[src/rtl/ubcd_scan_driver.sv]
// Multiplexed seven-segment scan driver for the universal BCD glyph set.
// One digit per prescaler slot, ripple blanking across the shadow word, registered outputs.
module ubcd_scan_driver #(
  parameter int DIGITS   = 4,
  parameter int PRESCALE = 1000,
  parameter int CW       = 10
) (
  input  logic                  clk,
  input  logic                  rst,
  input  logic                  load,
  input  logic [4*DIGITS-1:0]   data_in,
  input  logic [2:0]            version,
  input  logic [2:0]            extras,
  input  logic                  rbi,
  input  logic                  bi,
  input  logic                  lt,
  input  logic                  al,
  output logic [6:0]            seg,
  output logic [DIGITS-1:0]     dig,
  output logic                  rbo
);

  localparam int IW = (DIGITS > 1) ? $clog2(DIGITS) : 1;

  localparam logic [6:0] EXT_TAB [8][6] = '{
    '{7'h00, 7'h00, 7'h00, 7'h00, 7'h00, 7'h00},
    '{7'h58, 7'h4C, 7'h62, 7'h69, 7'h78, 7'h00},
    '{7'h5C, 7'h63, 7'h01, 7'h40, 7'h08, 7'h00},
    '{7'h3F, 7'h06, 7'h5B, 7'h4F, 7'h66, 7'h6D},
    '{7'h08, 7'h48, 7'h49, 7'h41, 7'h01, 7'h00},
    '{7'h40, 7'h38, 7'h39, 7'h31, 7'h79, 7'h00},
    '{7'h40, 7'h79, 7'h76, 7'h38, 7'h73, 7'h00},
    '{7'h77, 7'h7C, 7'h39, 7'h5E, 7'h79, 7'h71}
  };

  function automatic logic [6:0] glyph(input logic [3:0] v, input logic [2:0] ver,
                                       input logic [2:0] ext);
    logic [2:0] k;
    k = 3'(v - 4'd10);
    case (v)
      4'd0:    glyph = 7'h3F;
      4'd1:    glyph = 7'h06;
      4'd2:    glyph = 7'h5B;
      4'd3:    glyph = 7'h4F;
      4'd4:    glyph = 7'h66;
      4'd5:    glyph = 7'h6D;
      4'd6:    glyph = ver[0] ? 7'h7D : 7'h7C;
      4'd7:    glyph = ver[1] ? 7'h27 : 7'h07;
      4'd8:    glyph = 7'h7F;
      4'd9:    glyph = ver[2] ? 7'h6F : 7'h67;
      default: glyph = EXT_TAB[ext][k];
    endcase
  endfunction

  logic [CW-1:0]         cnt_q;
  logic [IW-1:0]         idx_q;
  logic [4*DIGITS-1:0]   shadow_q;
  logic [6:0]            seg_q, seg_d;
  logic [DIGITS-1:0]     dig_q, dig_d;
  logic                  rbo_q, rbo_d;

  logic [3:0]            nib_a [DIGITS];
  logic [DIGITS:0]       zero_from;
  logic [3:0]            nib;
  logic                  tc;
  logic                  ripple_blank;
  logic [6:0]            seg_act;

  assign tc = (cnt_q == CW'(PRESCALE - 1));

  // zero_from[k]: nibbles k..DIGITS-1 are all zero; the top entry is vacuously true.
  always_comb begin
    zero_from         = '0;
    zero_from[DIGITS] = 1'b1;
    for (int i = 0; i < DIGITS; i++) begin
      nib_a[i] = shadow_q[4*i +: 4];
    end
    for (int i = DIGITS - 1; i >= 0; i--) begin
      zero_from[i] = zero_from[i+1] & (nib_a[i] == 4'd0);
    end
  end

  always_comb begin
    nib          = nib_a[idx_q];
    ripple_blank = ~rbi && (idx_q != '0) && zero_from[idx_q];
    if (!bi)                seg_act = 7'h00;
    else if (!lt)           seg_act = 7'h7F;
    else if (ripple_blank)  seg_act = 7'h00;
    else                    seg_act = glyph(nib, version, extras);
    seg_d        = al ? seg_act : ~seg_act;
    dig_d        = '0;
    dig_d[idx_q] = 1'b1;
    rbo_d        = ~(~rbi && zero_from[1]);
  end

  always_ff @(posedge clk) begin
    if (rst) begin
      cnt_q    <= '0;
      idx_q    <= '0;
      shadow_q <= '0;
      dig_q    <= '0;
      rbo_q    <= 1'b1;
      seg_q    <= al ? 7'h00 : 7'h7F;
    end else begin
      if (tc) begin
        cnt_q <= '0;
        idx_q <= (idx_q == IW'(DIGITS - 1)) ? '0 : idx_q + 1'b1;
      end else begin
        cnt_q <= cnt_q + 1'b1;
      end
      if (load) shadow_q <= data_in;
      seg_q <= seg_d;
      dig_q <= dig_d;
      rbo_q <= rbo_d;
    end
  end

  assign seg = seg_q;
  assign dig = dig_q;
  assign rbo = rbo_q;

endmodule

[config.mk]
export PLATFORM = asap7
export DESIGN_NAME = ubcd_scan_driver
export DESIGN_NICKNAME = d
export VERILOG_FILES = /design/src/rtl/ubcd_scan_driver.sv
export SDC_FILE = /design/constraint.sdc
export NUM_CORES = 1
export LEC_CHECK = 0
export ABC_AREA = 1
export BUFFER_PORTS_ARGS = -buffer_cell BUFx2_ASAP7_75t_R
export CAP_MARGIN = 15
export CORE_ASPECT_RATIO = 1.1
export CORE_MARGIN = 1.2
export CORE_UTILIZATION = 60
export CORNER = WC
export DETAILED_ROUTE_END_ITERATION = 10
export GPL_TIMING_DRIVEN = 0
export PLACE_DENSITY = 0.86
export SYNTH_ARGS = -nofsm -noshare
export SYNTH_HDL_FRONTEND = slang
export SYNTH_SLANG_ARGS = --single-unit
[constraint.sdc]
# times in ps, capacitances in fF
create_clock -name clk -period 1320 [get_ports clk]
set_input_delay 396 -clock clk [delete_from_list [all_inputs] [get_ports clk]]
set_output_delay 396 -clock clk [all_outputs]
set_load 3 [all_outputs]
### Word level (Yosys, flattened, before mapping)

Memory sizes are Yosys's and may differ from the RTL's.
Index checks and enable logic that the tools add are counted.
Widths: inputs -> output; s select.

| word-level totals | value |
|---|---|
| register bits | 40 |
| bits in read-only memories | 336 |
| input bits | 29 |
| output and inout bits | 12 |
| logic and storage cells | 70 |
| memories | 1 |

Memory list:

| memory | words | width | read ports | clocked after Yosys merged registers in | write ports | RTL line | source |
|---|---|---|---|---|---|---|---|
| (name not given) | 8 | 42 | 1 | 0 | 0 | 51 | `default: glyph = EXT_TAB[ext][k];` |

| operators by class | value |
|---|---|
| add/subtract/negate cells | 3 |
| $lt $le $gt $ge | 6 |
| equal/unequal tests | 11 |
| multiplexer cells | 23 |
| bitwise logic cells | 9 |
| reductions and logical operators | 11 |

Operator list:

| kind | count |
|---|---|
| $mux 42 | 2 |
| $pmux 7 s10 | 1 |
| $mux 7 | 8 |
| $bmux 7 s3 | 1 |
| $logic_not 4->1 | 5 |
| $eq 4x3->1 const B | 4 |
| $mux 4 | 3 |
| $add 10x1->10 const B | 1 |
| $eq 10x10->1 const B | 1 |
| $bmux 4 s2 | 1 |
| $eq 4x2->1 const B | 2 |
| $eq 4x4->1 const B | 2 |
| $ge 4x4->1 const B | 2 |
| $not 3->4 | 2 |
| $not 7->7 | 1 |
| $mux 6 | 1 |
| $eq 4x1->1 const B | 1 |
| $logic_and 1x1->1 | 4 |
| $lt 2x4->1 const B | 1 |
| $and 1x1->1 | 3 |
| $ge 3x3->1 const B | 1 |
| $lt 2x3->1 const B | 1 |
| $mux 1 | 3 |
| $not 2->3 | 1 |
| other kinds (10) | 11 |

### Logic depth before layout (Yosys ltp)

| logic depth | value |
|---|---|
| depth after elaboration | 16 |
| depth in mapped cells | 14 |
| gate-level depth less buffers | 13 |

### Least setup slack after synthesis

OpenSTA, ideal clock, no wires.

| path | value |
|---|---|
| path type | input to register |
| from | in extras[1] |
| to | reg seg_q[0], in the netlist seg[0] |
| library setup time | 29.7 ps |
| arrival | 729.3 ps |
| data required time | 1,290.3 ps |
| setup slack | 561.0 ps |
| stages | 11 |
| path buffers | 1 |
| path through | BUFx2 NAND2x1 INVx1 NAND2x1 AO21x1 OAI21x1 NOR2x1 INVx1 AOI21x1 OAI21x1 NAND2x2 |

| between the ends | value |
|---|---|
| word-level cells in the longest chain between the ends | 14 |

Ends and longest elaborated chain:

| what | RTL line | source |
|---|---|---|
| start: declaration | 13 | `input logic [2:0] extras,` |
| $not 3->4 (not written as such) * | 51 |  |
| $mem_v2 8x42 * | -- |  |
| $mux 42 (not written as such) * (2 in a row) | 51 |  |
| $bmux 7 s3 * | 51 |  |
| $mux 7 (not written as such) * (2 in a row) | 51 |  |
| $pmux 7 s10 * | 40 | `case (v)` |
| $mux 7 * | 88 | `else if (ripple_blank) seg_act = 7'h00;` |
| $mux 7 * | 87 | `else if (!lt) seg_act = 7'h7F;` |
| $mux 7 * | 86 | `if (!bi) seg_act = 7'h00;` |
| $not 7->7 | 90 | `seg_d = al ? seg_act : ~seg_act;` |
| $mux 7 * | 90 |  |
| $mux 7 * | 97 | `if (rst) begin` |
| end signal: assignment | 103 | `seg_q <= al ? 7'h00 : 7'h7F;` |
| end signal: assignment | 112 | `seg_q <= seg_d;` |
| end: declaration | 58 | `logic [6:0] seg_q, seg_d;` |

Mark *: on every way between the ends. The rest lies on a longest branch, timed or not. The select of a mux whose other input is x is not followed.
A chain may end at the register's enable or synchronous reset.

### Final worst setup path

Ends and elaborated chain as after synthesis.

==> metrics.md <==
| Metric | Value |
|---|---|
| Status | complete, no violations |
| Wl on M2 | 307 um |
| Iter 0 DRT Violations | 57 |
| Detailed Routing Iterations Pass 1 | 4 |
| Syn avg cell area | 0.112 um2 |
| Die footprint | 126 um2 |
| Worst rel slew slack | 60.4% |
| Worst setup path class | input pin to flop |
| GP Congestion | 0.579 |
| Syn nets | 448 |
| Most frequent cells in the layout | NOR2x1 (66), NAND2x1 (61), BUFx2 (59) |
| Pre-CTS worst setup slack | 521 ps |
| Initial core utilization | 62.8% |
| FMAX | 1400 MHz |
| Leading area contributor after synthesis | DFFHQNx1 |
| Resize count post-CTS | 0 |
| Final worst path period need | 713 ps |
| Worst min-delay path class | flop to flop |
| Layout Cells excl Fill | 528 |
| Post-DP HPWL | 673 um |
| Nets | 491 |
| Antenna diode count | 0 |
| Commonest non-fill, non-tap cell in the layout | NOR2x1 |
| Drt drc | 0 |
| Max-cap violations | 0 |
| Power per Cell Area | 1390 mW/mm2 |
| Synth area leaders | DFFHQNx1 (25%), NOR2x1 (12%), NAND2x1 (11%), AOI21x1 (7.7%), OAI21x1 (7.7%) |
| M4 wire length | 50 um |
| Worst Setup End Kind | flop |
| Worst-path clk slew | 58 ps |
| Clock tree sinks | 40 |
| Area fraction of the dominant cell type after synthesis | 24.9% |
| VDD IR max | 692 uV |
| YS warnings | 1 |
| RSZ-0062 raised after global routing | false |
| Setup-failing EPs final | 0 |
| Maximum fanout along the worst path | 9 |
| Vias/cell | 6.17 |
| Chip height | 11.7 um |
| Post-layout worst setup margin | 607 ps |
| Final Slew Violations | 0 |
| Placed cells | 521 |
| Synthesized area | 46.8 um2 |
| Worst-Skew Late Latency | 81 ps |
| Final Hold Fails | 0 |
| Root buffer cell | BUFx2 |
| FP Rows | 33 |
| Number of distinct library cells after synthesis | 30 |
| Crit share post-route | 54.0% |
| Gate Count Post-Synth | 419 |
| Post-synthesis register bit count | 40 |
| Largest net degree at the start of global routing | 13 |
| CTS buffer count | 5 |
| TNS Setup | 0 ps |
| Hold Buf Count CTS | 0 |
| Vias after detailed routing | 3257 |
| Post-synthesis sequential area ratio | 24.9% |
| Die X | 10.8 um |
| Startpoint Class | input pin |
| Final wirelength | 813 um |
| M3 Wirelength | 423 um |
| Global-route wire length before repair | 1390 um |
| GRT Total Usage | 8.32% |
| Max clock buf depth | 2 |
| Pleak | 599 nW |
| # Post-CTS Setup Buffers | 0 |
| CTS tree | done |
| WL/cell | 1.54 um |
| Worst slew pin tran | 127 ps |
| Clock skew | 10.2 ps |
| IO Count | 41 |
| Total grt overflow | 0 |
| Crit path arrival time | 772 ps |
| Share of layout cells above drive strength 1 | 28.6% |
| H-tree levels | 2 |
| Worst Path Required | 1380 ps |
| Port buffer count | 36 |
| Vias in the first global route | 3247 |
| Layout area overhead | 11.9% |
| Routed Antenna Nets | 0 |
| Core area | 74.6 um2 |
[final timing paths]
check	from	end	slack [ps]	cells past startpoint
setup / recovery	extras[1]	seg[0]	607	11
hold / removal	cnt_q[5]	cnt_q[5]	99	2
setup reg to reg	idx_q[0]	seg[1]	746	12
hold reg to reg	cnt_q[5]	cnt_q[5]	99	2
[power breakdown]
| group | switching [mW] | internal [mW] |
|---|---|---|
| registers | 0.00106 | 0.0296 |
| clock network | 0.00912 | 0.0115 |
| logic | 0.0120 | 0.00894 |
[layer usage]
metal,global-route usage (%),up-vias,part of all wire [%]
M7,0,-,0
M6,0,0,0
M5,2.53,0,3.9
M4,2.17,29,6.2
M3,17.9,107,52
M2,17.5,1710,38
M1,-,1411,-
[sequential cells by signal, summed over array words and instances (netlist names)]
name      flops
dig           4
rbo           1
idx_q         2
cnt_q        10
shadow_q     16
seg           7
[through the flow]
step | hold slack (ps) | area, um2 | total power, mW | util, %
6_report | 98.6 | 52.4 | 0.0728 | 70.2
2_1_floorplan | 93.8 | 46.8 | 0.0498 | -
5_1_grt | 102 | 52.4 | 0.0749 | 70.2
3_3_place_gp | 96.1 | 51.4 | 0.0531 | 68.9
4_1_cts | 99.1 | 52.4 | 0.0729 | 70.2
3_5_place_dp | 98.8 | 51.4 | 0.0533 | 68.9
[area by class of cell]
cell class | count | area, um2
fillers | 418 | 22.2
flip-flops and latches | 40 | 11.7
plain buffers | 24 | 2.33
well taps | 66 | 1.92
repair buffers | 36 | 2.62
clock buffers | 7 | 1.01
inverters | 62 | 2.78
multi-input cells | 293 | 30.0
[synth_stat cells]
library cell  count
NOR2x1           66
NAND2x1          61
INVx1            58
DFFHQNx1         40
AOI21x1          31
OAI21x1          31
OA21x2           25
BUFx2            18
AND3x1           15
AND2x2           12
AO21x1           10
OA211x2           8
XOR2x2            6
NAND2x2           5
NOR3x1            5
NOR2x2            4
AND4x1            3
INVx2             3
NAND3x1           3
AOI22x1           2
BUFx12f           2
BUFx6f            2
OAI22x1           2
AND5x1            1
AOI211x1          1
BUFx3             1
BUFx4f            1
INVx3             1
OR3x1             1
XNOR2x2           1
[worst max-delay path, stage by stage]
cell	delay, ps
BUFx2	42
NAND2x1	60
INVx1	56
NAND2x1	43
AO21x1	41
OAI21x1	19
NOR2x1	29
INVx1	20
AOI21x1	20
OAI21x1	24
NAND2x2	19
[cell families after synthesis]
group                  after synthesis  synth area share, %
AO/OA/AOI/OAI                      110                 26.4
XOR/XNOR                             7                 2.40
buffers and inverters               86                 10.9
flip-flops                          40                 24.9
AND/OR/NAND/NOR                    176                 35.4
No activity file was read; power rests on OpenSTA's default activity.
